`config.mk`:
```
export PLATFORM = asap7
export DESIGN_NAME = pixel_blend_alu
export DESIGN_NICKNAME = d
export VERILOG_FILES = /design/src/rtl/pixel_blend_alu.sv
export SDC_FILE = /design/constraint.sdc
export NUM_CORES = 1
export LEC_CHECK = 0
export BUFFER_PORTS_ARGS = -buffer_cell BUFx4_ASAP7_75t_R
export CAP_MARGIN = 20
export CORE_ASPECT_RATIO = 1.2
export CORE_MARGIN = 0.75
export CORE_UTILIZATION = 45
export CORNER = TC
export CTS_CLUSTER_DIAMETER = 15
export DETAILED_ROUTE_END_ITERATION = 10
export MAX_ROUTING_LAYER = M5
export PLACE_DENSITY = 0.68
export SLEW_MARGIN = 30
export SYNTH_ARGS = -nofsm -noshare
export SYNTH_HDL_FRONTEND = slang
export SYNTH_SLANG_ARGS = --single-unit
```
`constraint.sdc`:
```
# times in ps, capacitances in fF
create_clock -name clk -period 450 [get_ports clk]
set_input_delay 45 -clock clk [delete_from_list [all_inputs] [get_ports clk]]
set_output_delay 45 -clock clk [all_outputs]
set_load 5 [all_outputs]
```
`src/rtl/pixel_blend_alu.sv`:
```
// pixel_blend_alu: two-stage valid/ready pipeline applying per-channel saturating add/sub, average or accumulate
module pixel_blend_alu #(
    parameter int CH_W = 2,
    parameter int NUM_CH = 3,
    parameter int SATC_W = 8
) (
    input  logic                     clk,
    input  logic                     rst_n,
    input  logic                     in_valid,
    output logic                     in_ready,
    input  logic [1:0]               in_mode,
    input  logic [NUM_CH*CH_W-1:0]   in_a,
    input  logic [NUM_CH*CH_W-1:0]   in_b,
    input  logic                     acc_clr,
    output logic                     out_valid,
    input  logic                     out_ready,
    output logic [NUM_CH*CH_W-1:0]   out_pix,
    output logic                     out_sat,
    output logic [SATC_W-1:0]        sat_cnt
);
    localparam int PW = NUM_CH * CH_W;
    logic s1_valid, adv1, adv2, is_acc;
    logic [1:0] s1_mode;
    logic [PW-1:0] s1_a, s1_b, acc, res;
    logic [NUM_CH-1:0] sat_ch;
    logic [CH_W-1:0] ca, cb;
    logic [CH_W:0] sum, diff;
    assign adv2 = !out_valid || out_ready;
    assign adv1 = s1_valid && adv2;
    assign in_ready = rst_n && (!s1_valid || adv2);
    assign is_acc = s1_mode == 2'd3;
    // ACC reuses the ADD datapath with the accumulator as the first operand and a as the second
    always_comb begin
        res = '0;
        sat_ch = '0;
        ca = '0;
        cb = '0;
        sum = '0;
        diff = '0;
        for (int i = 0; i < NUM_CH; i++) begin
            ca = is_acc ? (acc_clr ? '0 : acc[i*CH_W +: CH_W]) : s1_a[i*CH_W +: CH_W];
            cb = is_acc ? s1_a[i*CH_W +: CH_W] : s1_b[i*CH_W +: CH_W];
            sum = {1'b0, ca} + {1'b0, cb};
            diff = {1'b0, ca} - {1'b0, cb};
            sat_ch[i] = s1_mode == 2'd1 ? diff[CH_W] : s1_mode == 2'd2 ? 1'b0 : sum[CH_W];
            res[i*CH_W +: CH_W] = s1_mode == 2'd1 ? (diff[CH_W] ? '0 : diff[CH_W-1:0]) :
                                  s1_mode == 2'd2 ? sum[CH_W:1] :
                                  (sum[CH_W] ? '1 : sum[CH_W-1:0]);
        end
    end
    always_ff @(posedge clk) begin
        if (!rst_n) begin
            s1_valid <= 1'b0;
            s1_mode <= '0;
            s1_a <= '0;
            s1_b <= '0;
            out_valid <= 1'b0;
            out_pix <= '0;
            out_sat <= 1'b0;
            sat_cnt <= '0;
            acc <= '0;
        end else begin
            if (in_ready) begin
                s1_valid <= in_valid;
                if (in_valid) begin
                    s1_mode <= in_mode;
                    s1_a <= in_a;
                    s1_b <= in_b;
                end
            end
            if (adv2) out_valid <= s1_valid;
            if (adv1) begin
                out_pix <= res;
                out_sat <= |sat_ch;
            end
            if (adv1 && is_acc) acc <= res;
            else if (acc_clr) acc <= '0;
            if (out_valid && out_ready && out_sat && sat_cnt != '1) sat_cnt <= sat_cnt + 1'b1;
        end
    end
endmodule

```
==> reports/summary.txt, run 1 <==
Final Setup Violations - 0
Detailed-route wire length per cell - 1.55 µm
Slowest stage delay, CP - 88 ps
XOR/XNOR share of the synthesized area - 0.00992
Vias - 2454
Area leader, netlist - DFFHQNx1
Syn Nets - 301
Dominant cells by area after synthesis - DFFHQNx1 33%, OA21x2 8.8%, AO21x1 8.1%
Final Max Tran Viols - 0
Vias in the first global route - 2250
Switching pwr - 0.0000661 W
Die H - 10.8 µm
Area of the multi-input gates - 18.8 µm²
RSZ-0062 raised after global routing - false
Fmax - 2460 MHz
Ys async rst share - 0
WHS - 12.0 ps
Initial core utilization - 0.456
Sw Ratio - 0.301
Clock Tree Buf Depth - 2
Share of the synthesized area in the top cell type - 0.334
Crit path kind - reg2reg
Arr. time, crit path - 459 ps
Largest family of logic cells by synthesized area - simple AND/OR/NAND/NOR gates
Fill count - 415
Worst setup path start - s1_mode[0]
Finished Core Util - 0.533
Clock Tree Root - BUFx2
Post-route cell area - 37.8 µm²
CP Launch Type - flop
Crit share post-route - 0.902
Clock power frac - 0.261
Hold crit path type - in2reg
Final Skew - 6.09 ps
Area Growth Syn to Fin - 17.0%
CP max-delay cell - DFFHQNx1
Worst skew pair latency - 56 ps
Clock Sinks - 37
Cells after synthesis - 279
Int Power - 0.000153 W
Ys Warns - 1
P per Cell Area - 5810 nW/µm²
Critical R2R Launch - s1_mode[0]
Crit path max fanout - 25
Share of layout cells above drive strength 1 - 0.371
GR Overflow Total - 0
Hold-fix buffers, CTS - 0
Relative slew margins - 0.692
1st-iter DRT viols - 67
Synth Cell Area - 32.3 µm²
Count of cell types in the netlist - 25
Final Hold Fails - 0
Share of power burned in registers - 0.487
Drc violations - 0
Worst Max-Slew Pin Slew - 98.5 ps
CP cell instances - OR2x2, NOR2x1, AO21x1, FAx1, MAJx2, OA21x2, OA21x2, AO21x1, AND2x2
Comb power frac - 0.252
First-pass GRT wire length - 991 µm
Storage cell area - 10.8 µm²
Primary FF master, synth - DFFHQNx1
CTS tree - done
Post-detail-place hpwl - 452 µm
# port buffers - 35
Largest vdd supply drop - 1290 µV
Leak Pwr - 36.6 nW
Antenna-violating nets left - 0
Largest net degree at the start of global routing - 39
Worst EP required - 503 ps
Pre-Repair DR Iteration Count - 2
Cells after DPL - 373
Seq cells post-synth - 37
Post-synthesis simple-gate area fraction - 0.290
Status - complete, no violations
Full die area - 99.6 µm²
Final Critical Period - 406 ps
Hold wc startpoint - in_b[4]
Die Wd - 9.24 µm
Gr usage total - 0.0994
Max-cap viol count - 0
Placed inst area - 37.1 µm²
Post-synthesis adder-cell area fraction - 0.0311
Clock transition at path regs - 37 ps
Row count - 34
Setup Fix Bufs, Post-CTS - 0
Gp weighted congestion - 0.556
CP Capture Type - flop
Sequential fraction of the synthesis area - 0.334
H-Tree Depth - 2
ANT cells - 0
Post-synthesis compound-gate area fraction - 0.251
Post-DR vias/cell - 6.44
Final WL - 591 µm
Non-Filler Instances - 381
# IOs - 36
Clock buffer count from CTS - 5
Nets - 334
Core area - 70.9 µm²
PostCTS Resize Cnt - 0
Mean post-synth cell area - 0.116 µm²
Setup TNS - 0 ps
-- path summary, 6_finish.rpt --
path / end / slack (ps) / depth (start not counted)
min reg2reg: sat_cnt[7] / 57 / 1
max reg2reg: out_pix[3] / 44 / 9
min: s1_b[4] / 12 / 2
max: out_pix[3] / 44 / 9
-- layout by cell type (no fill, tap or decap), types with 8 or more instances in the layout --
cell type	synthesis	routed
AND2x2	19	19
AND3x1	28	28
AO21x1	30	30
BUFx4	0	35
DFFHQNx1	37	37
INVx1	36	36
NAND2x1	8	8
NOR2x1	16	16
OA211x2	12	12
OA21x2	28	28
OR3x1	17	17
OR4x1	9	9
-- kinds of logic (layout without fill, tap and decap cells) --
kind of cell | count (synthesis) | in the layout
buf+inv | 49 | 83
simple gates | 105 | 105
flops | 37 | 37
compound gates | 80 | 80
fa+ha+maj | 6 | 6
xor+xnor | 2 | 2
-- synth_stat cells, types with 8 or more instances --
master / instances
AND2x2: 19
AND3x1: 28
AO21x1: 30
BUFx2: 8
DFFHQNx1: 37
INVx1: 36
NAND2x1: 8
NOR2x1: 16
OA211x2: 12
OA21x2: 28
OR3x1: 17
OR4x1: 9
-- power groups by stage --
stage	clock network [W]	logic, W	registers, W
floorplan	0	0.0000458	0.000110
global placement	0	0.0000550	0.000111
detailed placement	0	0.0000553	0.000111
CTS	0.0000577	0.0000554	0.000107
global route	0.0000611	0.0000579	0.000107
finish	0.0000574	0.0000553	0.000107
-- through the flow --
| stage | total power, W | setup slack (ps) |
|---|---|---|
| after floorplan | 0.000156 | 52.1 |
| after global placement | 0.000166 | 57.8 |
| after detailed placement | 0.000166 | 53.6 |
| after CTS | 0.000220 | 47.5 |
| after global routing | 0.000226 | 32.6 |
| final | 0.000220 | 44.1 |
-- routing by layer --
metal | GRT usage | routed length, µm | vias to the layer above
M6 | - | 0 | 0
M4 | 0.0235 | 33 | 23
M3 | 0.160 | 299 | 97
M7 | - | 0 | -
M1 | - | - | 1019
M2 | 0.159 | 240 | 1315
M5 | 0.0269 | 17 | 0
-- registers in the layout (all words and copies together), names as in the netlist --
| register | flops |
|---|---|
| s1_valid | 1 |
| out_pix | 6 |
| out_sat | 1 |
| s1_a | 6 |
| sat_cnt | 8 |
| s1_mode | 2 |
| out_valid | 1 |
| acc | 6 |
| s1_b | 6 |
-- cell type report --
cell class | instances | area share
clock buffer | 6 | 0.0150
timing repair buffer | 39 | 0.104
clock inverter | 2 | 0.00386
sequential | 37 | 0.285
multi-input combinational | 193 | 0.498
inverter | 36 | 0.0417
tap | 68 | 0.0524
-- critical path: cells and delay by family, from the launching register on --
kind / cells / cell delay, ps
DFF: 1 / 88
and+or+nand+nor: 3 / 112
adders and majority gates: 2 / 109
AOI/OAI and AO/OA: 4 / 92
Note: power is estimated with default switching activity, not from simulation.
==> inputs of run 2 (changes only) <==
==> constraint.sdc (replaced) <==
# times in ps, capacitances in fF
create_clock -name clk -period 450 [get_ports clk]
set_input_delay 112.5 -clock clk [delete_from_list [all_inputs] [get_ports clk]]
set_output_delay 112.5 -clock clk [all_outputs]
set_load 5 [all_outputs]
==> run 2 against run 1 <==
  * Clock power shrank 1%
  * Utilization shrank 0.12 points
  * Total power shrank 0.52%
  * Sequential cell count is the same
  * Cell area shrank 0.23%
  * Register-to-register slack gained 28 ps
  * Die area is the same
  * First-iteration DRC count grew 22%
  * Setup slack gained 28 ps
  * Sequential power is essentially flat
  * Clock-buffer cell count is the same
  * Critical path depth is the same
==> reports/summary.txt, run 2 (synthesis gave the netlist of run 1 again) <==
GR Overflow Total - 0 (unchanged)
Max-cap viol count - 0 (unchanged)
Share of power burned in registers - 0.487 (about the same)
Leak Pwr - 36.4 nW (was 36.6 nW)
Hold wc startpoint - sat_cnt[7] (was in_b[4])
1st-iter DRT viols - 82 (was 67)
Crit share post-route - 0.840 (was 0.902)
Cell count of the worst reg-to-reg path - 9 (unchanged)
H-Tree Depth - 2 (unchanged)
Largest net degree at the start of global routing - 39 (unchanged)
Setup slack at placement - 31.5 ps (was 53.6 ps)
Cells after DPL - 372 (was 373)
Arr. time, crit path - 432 ps (was 459 ps)
Commonest non-fill, non-tap cells in the layout - 37 x DFFHQNx1, 36 x INVx1, 35 x BUFx4 (unchanged)
Capture point of the worst reg-to-reg path - out_pix[3] (unchanged)
# IOs - 36 (unchanged)
FF-to-FF setup slack - 72 ps (was 44 ps)
Clock buffer count from CTS - 5 (unchanged)
# port buffers - 35 (unchanged)
Vias - 2436 (was 2454)
Largest vdd supply drop - 1540 µV (was 1290 µV)
Hold worst-path end - sat_cnt[7] (was s1_b[4])
Setup TNS - 0 ps (unchanged)
Pre-Repair DR Iteration Count - 3 (was 2)
Non-Filler Instances - 380 (was 381)
Cells on Worst Hold Path - 1 (was 2)
Nets - 333 (was 334)
Crit path max fanout - 25 (unchanged)
PostCTS Resize Cnt - 0 (unchanged)
Worst skew pair latency - 54 ps (was 56 ps)
Clock transition at path regs - 38 ps (was 37 ps)
Max reg flops - 8 (unchanged)
Row count - 34 (unchanged)
Status - complete, no violations (unchanged)
Worst EP required - 504 ps (was 503 ps)
Final Worst Setup Slack - 72.1 ps (was 44.1 ps)
ANT cells - 0 (unchanged)
RSZ-0062 raised after global routing - false (unchanged)
Sw Ratio - 0.298 (was 0.301)
Die H - 10.8 µm (unchanged)
Final WL - 581 µm (was 591 µm)
Initial core utilization - 0.456 (unchanged)
Fill count - 418 (was 415)
CP Launch Type - flop (unchanged)
Gp weighted congestion - 0.546 (was 0.556)
Post-detail-place hpwl - 446 µm (was 452 µm)
Final Hold Fails - 0 (unchanged)
Post-DR vias/cell - 6.41 (was 6.44)
Final Max Tran Viols - 0 (unchanged)
CTS tree - done (unchanged)
Worst Max-Slew Pin Slew - 97.9 ps (was 98.5 ps)
WHS - 57.3 ps (was 12.0 ps)
Top reg by flops - sat_cnt (unchanged)
Final Skew - 4.11 ps (was 6.09 ps)
Gr usage total - 0.0981 (was 0.0994)
Relative slew margins - 0.694 (was 0.692)
Total chip power - 0.000218 W (was 0.000220 W)
Crit path kind - reg2reg (unchanged)
Die Wd - 9.24 µm (unchanged)
Hold-fix buffers, CTS - 0 (unchanged)
Antenna-violating nets left - 0 (unchanged)
Clock power frac - 0.259 (was 0.261)
Area Growth Syn to Fin - 16.7% (was 17.0%)
CP Capture Type - flop (unchanged)
Clock Sinks - 37 (unchanged)
Int Power - 0.000153 W (about the same)
Switching pwr - 0.0000651 W (was 0.0000661 W)
Hold crit path type - reg2reg (was in2reg)
Clock Tree Root - BUFx2 (unchanged)
Drc violations - 0 (unchanged)
Clock Tree Buf Depth - 2 (unchanged)
P per Cell Area - 5790 nW/µm² (was 5810 nW/µm²)
Full die area - 99.6 µm² (unchanged)
Setup Fix Bufs, Post-CTS - 0 (unchanged)
Fmax - 2650 MHz (was 2460 MHz)
Core area - 70.9 µm² (unchanged)
Vias in the first global route - 2289 (was 2250)
Critical R2R Launch - s1_mode[0] (unchanged)
Detailed-route wire length per cell - 1.53 µm (was 1.55 µm)
Share of layout cells above drive strength 1 - 0.369 (was 0.371)
Final Critical Period - 378 ps (was 406 ps)
First-pass GRT wire length - 983 µm (was 991 µm)
Comb power frac - 0.254 (was 0.252)
Commonest non-fill, non-tap cell in the layout - DFFHQNx1 (unchanged)
Final Setup Violations - 0 (unchanged)
-- run 2: cell types whose count changed in the layout (fill, tap and decap cells not counted), sizes merged --
| cell | delta |
|---|---|
| BUF | -1 |
-- run 2: worst max path at each step --
stage                from         end  depth (start not counted)
2_1_floorplan  s1_mode[0]  out_pix[5]                         11
3_3_place_gp      acc_clr  out_pix[3]                          9
3_5_place_dp      acc_clr  out_pix[5]                         10
4_1_cts        s1_mode[0]  out_pix[3]                          9
5_1_grt        s1_mode[0]  out_pix[3]                          9
6_report       s1_mode[0]  out_pix[3]                          9
-- run 2: worst max-delay path, cell delays in order (launching register included) --
cell and delay (ps):
DFFHQNx1 68, OR2x2 61, NOR2x1 25, AO21x1 31, FAx1 72, MAJx2 39
OA21x2 24, OA21x2 17, AO21x1 21, AND2x2 19
-- run 2: stage by stage --
| stage | util | instance area, µm² |
|---|---|---|
| 2_1_floorplan | - | 32.3 |
| 3_3_place_gp | 0.522 | 37.0 |
| 3_5_place_dp | 0.522 | 37.0 |
| 4_1_cts | 0.532 | 37.7 |
| 5_1_grt | 0.532 | 37.7 |
| 6_report | 0.532 | 37.7 |
-- run 2: power by group through the flow --
stage | clock (W) | combinational, W | sequential (W)
2_1_floorplan | 0 | 0.0000458 | 0.000110
3_3_place_gp | 0 | 0.0000553 | 0.000111
3_5_place_dp | 0 | 0.0000555 | 0.000111
4_1_cts | 0.0000577 | 0.0000556 | 0.000106
5_1_grt | 0.0000606 | 0.0000582 | 0.000107
6_report | 0.0000566 | 0.0000554 | 0.000106
-- run 2: area by class of cell --
type | instances | area, µm² | area share
flip-flops and latches | 37 | 10.8 | 0.286
clock buffers | 6 | 0.569 | 0.0151
clock inverters | 2 | 0.146 | 0.00387
repair buffers | 38 | 3.83 | 0.102
multi-input cells | 193 | 18.8 | 0.499
inverters | 36 | 1.57 | 0.0417
well taps | 68 | 1.98 | 0.0526
-- run 2: routing by layer --
metal  track usage  vias to the layer above  wire [µm]
M5          0.0273                        0         21
M2           0.158                     1278        236
M4          0.0211                       23         40
M6               -                        0          0
M3           0.159                      118        283
M1               -                     1017          -
M7               -                        -          0
==> inputs of run 3 (changes only) <==
ABC_AREA = 1   (was not set)
PLACE_DENSITY = 0.67   (was 0.68)
clock period = 350 ps   (was 450 ps; I/O delays follow)
==> run 3 against run 2 <==
  * Register-to-register slack lost 55 ps
  * Total power grew 46%
  * Sequential power grew 28%
  * Setup slack lost 55 ps
  * Clock skew grew 1.2 ps
  * Utilization grew 1.5 points
  * Via count shrank 3.7%
  * Hold slack lost 3.9 ps
  * Area after synthesis grew 6.9%
  * Clock-buffer cell count grew 1
  * Critical path type unchanged
==> reports/summary.txt, run 3 <==
Status - complete, no violations (unchanged)
Mean post-synth cell area - 0.119 µm² (was 0.116 µm²)
Vias - 2345 (was 2436)
Final Skew - 5.26 ps (was 4.11 ps)
Clock power frac - 0.295 (was 0.259)
Clock Sinks - 37 (unchanged)
Storage cell area - 10.8 µm² (about the same)
Ys Warns - 1 (unchanged)
Worst skew pair latency - 55 ps (was 54 ps)
GR Overflow Total - 0 (unchanged)
Clock Tree Buf Depth - 2 (unchanged)
Final WL - 550 µm (was 581 µm)
Clock buffer count from CTS - 5 (unchanged)
Comb power frac - 0.276 (was 0.254)
Sw Ratio - 0.319 (was 0.298)
H-Tree Depth - 2 (unchanged)
First-pass GRT wire length - 987 µm (was 983 µm)
Largest vdd supply drop - 2540 µV (was 1540 µV)
Placed inst area - 40.0 µm² (was 37.0 µm²)
Row count - 35 (was 34)
Drc violations - 0 (unchanged)
Final Hold Fails - 0 (unchanged)
Area leader, netlist - DFFHQNx1 (unchanged)
Full die area - 105 µm² (was 99.6 µm²)
P per Cell Area - 7690 nW/µm² (was 5790 nW/µm²)
Pre-Repair DR Iteration Count - 2 (was 3)
M2 Wirelength - 228 µm (was 236 µm)
Crit path kind - reg2reg (unchanged)
Crit share post-route - 0.950 (was 0.840)
Leak Pwr - 37.6 nW (was 36.4 nW)
Top reg by flops - sat_cnt (unchanged)
Nets - 358 (was 333)
XOR/XNOR share of the synthesized area - 0.00970 (was 0.00992)
Worst EP required - 402 ps (was 504 ps)
Int Power - 0.000216 W (was 0.000153 W)
Worst Max-Slew Pin Slew - 80.6 ps (was 97.9 ps)
Final Critical Period - 333 ps (was 378 ps)
Die Wd - 9.50 µm (was 9.24 µm)
Post-synthesis simple-gate area fraction - 0.228 (was 0.290)
Detailed-route wire length per cell - 1.35 µm (was 1.53 µm)
Primary FF master, synth - DFFHQNx1 (unchanged)
Commonest non-fill, non-tap cells in the layout - 40 x INVx1, 40 x OAI21x1, 36 x DFFHQNx1 (was 37 x DFFHQNx1, 36 x INVx1, 35 x BUFx4)
M3 wire len - 281 µm (was 283 µm)
Post-synthesis adder-cell area fraction - 0.0177 (was 0.0311)
Clock Tree Root - BUFx2 (unchanged)
Post-DR vias/cell - 5.76 (was 6.41)
Crit path max fanout - 8 (was 25)
Ys async rst share - 0 (unchanged)
Fill count - 444 (was 418)
Switching pwr - 0.000102 W (was 0.0000651 W)
Gp weighted congestion - 0.556 (was 0.546)
Fmax - 3010 MHz (was 2650 MHz)
Dominant cells by area after synthesis - DFFHQNx1 31%, OAI21x1 13%, AO21x1 8.4% (was DFFHQNx1 33%, OA21x2 8.8%, AO21x1 8.1%)
Area of the multi-input gates - 19.8 µm² (was 18.8 µm²)
Max reg flops - 8 (unchanged)
Post-detail-place hpwl - 454 µm (was 446 µm)
CTS tree - done (unchanged)
Share of power burned in registers - 0.428 (was 0.487)
Syn Nets - 312 (was 301)
RSZ-0062 raised after global routing - false (unchanged)
Core area - 75.5 µm² (was 70.9 µm²)
CP Launch Type - flop (unchanged)
Max-cap viol count - 0 (unchanged)
Setup TNS - 0 ps (unchanged)
Final Setup Violations - 0 (unchanged)
Top routing layer in use - M5 (unchanged)
Initial core utilization - 0.458 (was 0.456)
Largest net degree at the start of global routing - 26 (was 39)
Sequential fraction of the synthesis area - 0.312 (was 0.334)
Total chip power - 0.000318 W (was 0.000218 W)
Die H - 11.1 µm (was 10.8 µm)
WL M4 - 21 µm (was 40 µm)
Count of cell types in the netlist - 28 (was 25)
Arr. time, crit path - 385 ps (was 432 ps)
Largest family of logic cells by synthesized area - compound AO/OA/AOI/OAI gates (was simple AND/OR/NAND/NOR gates)
CP Capture Type - flop (unchanged)
Antenna-violating nets left - 0 (unchanged)
1st-iter DRT viols - 64 (was 82)
# port buffers - 35 (unchanged)
Post-route cell area - 41.3 µm² (was 37.7 µm²)
Clock transition at path regs - 39 ps (was 38 ps)
Seq cells post-synth - 37 (unchanged)
Area Growth Syn to Fin - 19.5% (was 16.7%)
Synth top cells by count - 40 x INVx1, 40 x OAI21x1, 37 x DFFHQNx1 (was 37 x DFFHQNx1, 36 x INVx1, 30 x AO21x1)
# IOs - 36 (unchanged)
ANT cells - 0 (unchanged)
Final Max Tran Viols - 0 (unchanged)
Gr usage total - 0.0925 (was 0.0981)
Relative slew margins - 0.748 (was 0.694)
Cells after synthesis - 290 (was 279)
Post-synthesis compound-gate area fraction - 0.317 (was 0.251)
Synth Cell Area - 34.6 µm² (was 32.3 µm²)
Vias in the first global route - 2366 (was 2289)
Share of layout cells above drive strength 1 - 0.258 (was 0.369)
Hold crit path type - in2reg (was reg2reg)
Share of the synthesized area in the top cell type - 0.312 (was 0.334)
run 3: cell count changes in the layout (fill, tap and decap cells not counted), moves of 4 or more:
cell     before  now
OAI21x1       5   40
OA21x2       28    3
AOI21x1       1   24
AND2x2       19    5
OR3x1        17    4
NOR2x1       16   28
OA211x2      12    0
BUFx3         3   14
AND3x1       28   19
OR4x1         9    0
NAND2x1       8   16
INVx2         0    7
INVx1        36   40
NAND2x2       0    4
run 3: layout make-up:
cell class              count  area share
multi-input cells         191       0.478
flip-flops and latches     37       0.261
repair buffers             52       0.129
inverters                  49      0.0579
well taps                  70      0.0494
clock buffers               7      0.0222
clock inverters             1     0.00176
run 3: cells by family after synthesis:
family	after synthesis
AOI/OAI and AO/OA	102
xor gates and xnor gates	2
adders and majority gates	3
buffers and inverters	62
DFF	37
and+or+nand+nor	84
run 3: timing repair:
item                                    4_1_cts  5_1_grt
hold buffers                                  0        0
hold endpoints to repair                      0        0
endpoints found under the setup margin        0        7
gates resized for setup                       0        4
setup buffers                                 0        2
run 3: power groups by stage:
stage | clock network (W) | registers (W) | logic [W]
finish | 0.0000939 | 0.000136 | 0.0000879
CTS | 0.0000952 | 0.000136 | 0.0000867
global placement | 0 | 0.000142 | 0.0000861
detailed placement | 0 | 0.000142 | 0.0000866
global route | 0.0000987 | 0.000137 | 0.0000930
floorplan | 0 | 0.000141 | 0.0000722
run 3: per-layer routing:
metal | GRT usage | up-vias
M7 | - | -
M6 | - | 0
M5 | 0.0253 | 0
M4 | 0.0182 | 23
M3 | 0.143 | 61
M2 | 0.159 | 1236
M1 | - | 1025
run 3: worst paths after layout:
kind | startpoint | endpoint | slack (ps) | cells after the start
max | s1_mode[1] | out_pix[0] | 17 | 10
min | in_b[5] | s1_b[5] | 53 | 2
max reg2reg | s1_mode[1] | out_pix[0] | 17 | 10
min reg2reg | sat_cnt[5] | sat_cnt[5] | 64 | 2
run 3: through the flow:
step / utilization / cells / hold slack, ps / worst slack [ps]
2_1_floorplan: - / 290 / 62.6 / 6.60
3_3_place_gp: 0.530 / 397 / 64.7 / 8.15
3_5_place_dp: 0.530 / 397 / 64.9 / -1.07
4_1_cts: 0.543 / 405 / 52.3 / 7.50
5_1_grt: 0.547 / 407 / 49.2 / 1.72
6_report: 0.547 / 407 / 53.4 / 17.4
run 3: critical path, cell delays in order, from the launching register on:
cell and delay [ps]:
DFFHQNx2 85, INVx8 16, NAND2x2 12, BUFx3 29
OAI21x1 26, NAND2x2 15, FAx1 70, NAND2x1 29
OAI21x1 16, NOR2x1 19, AOI21x1 12
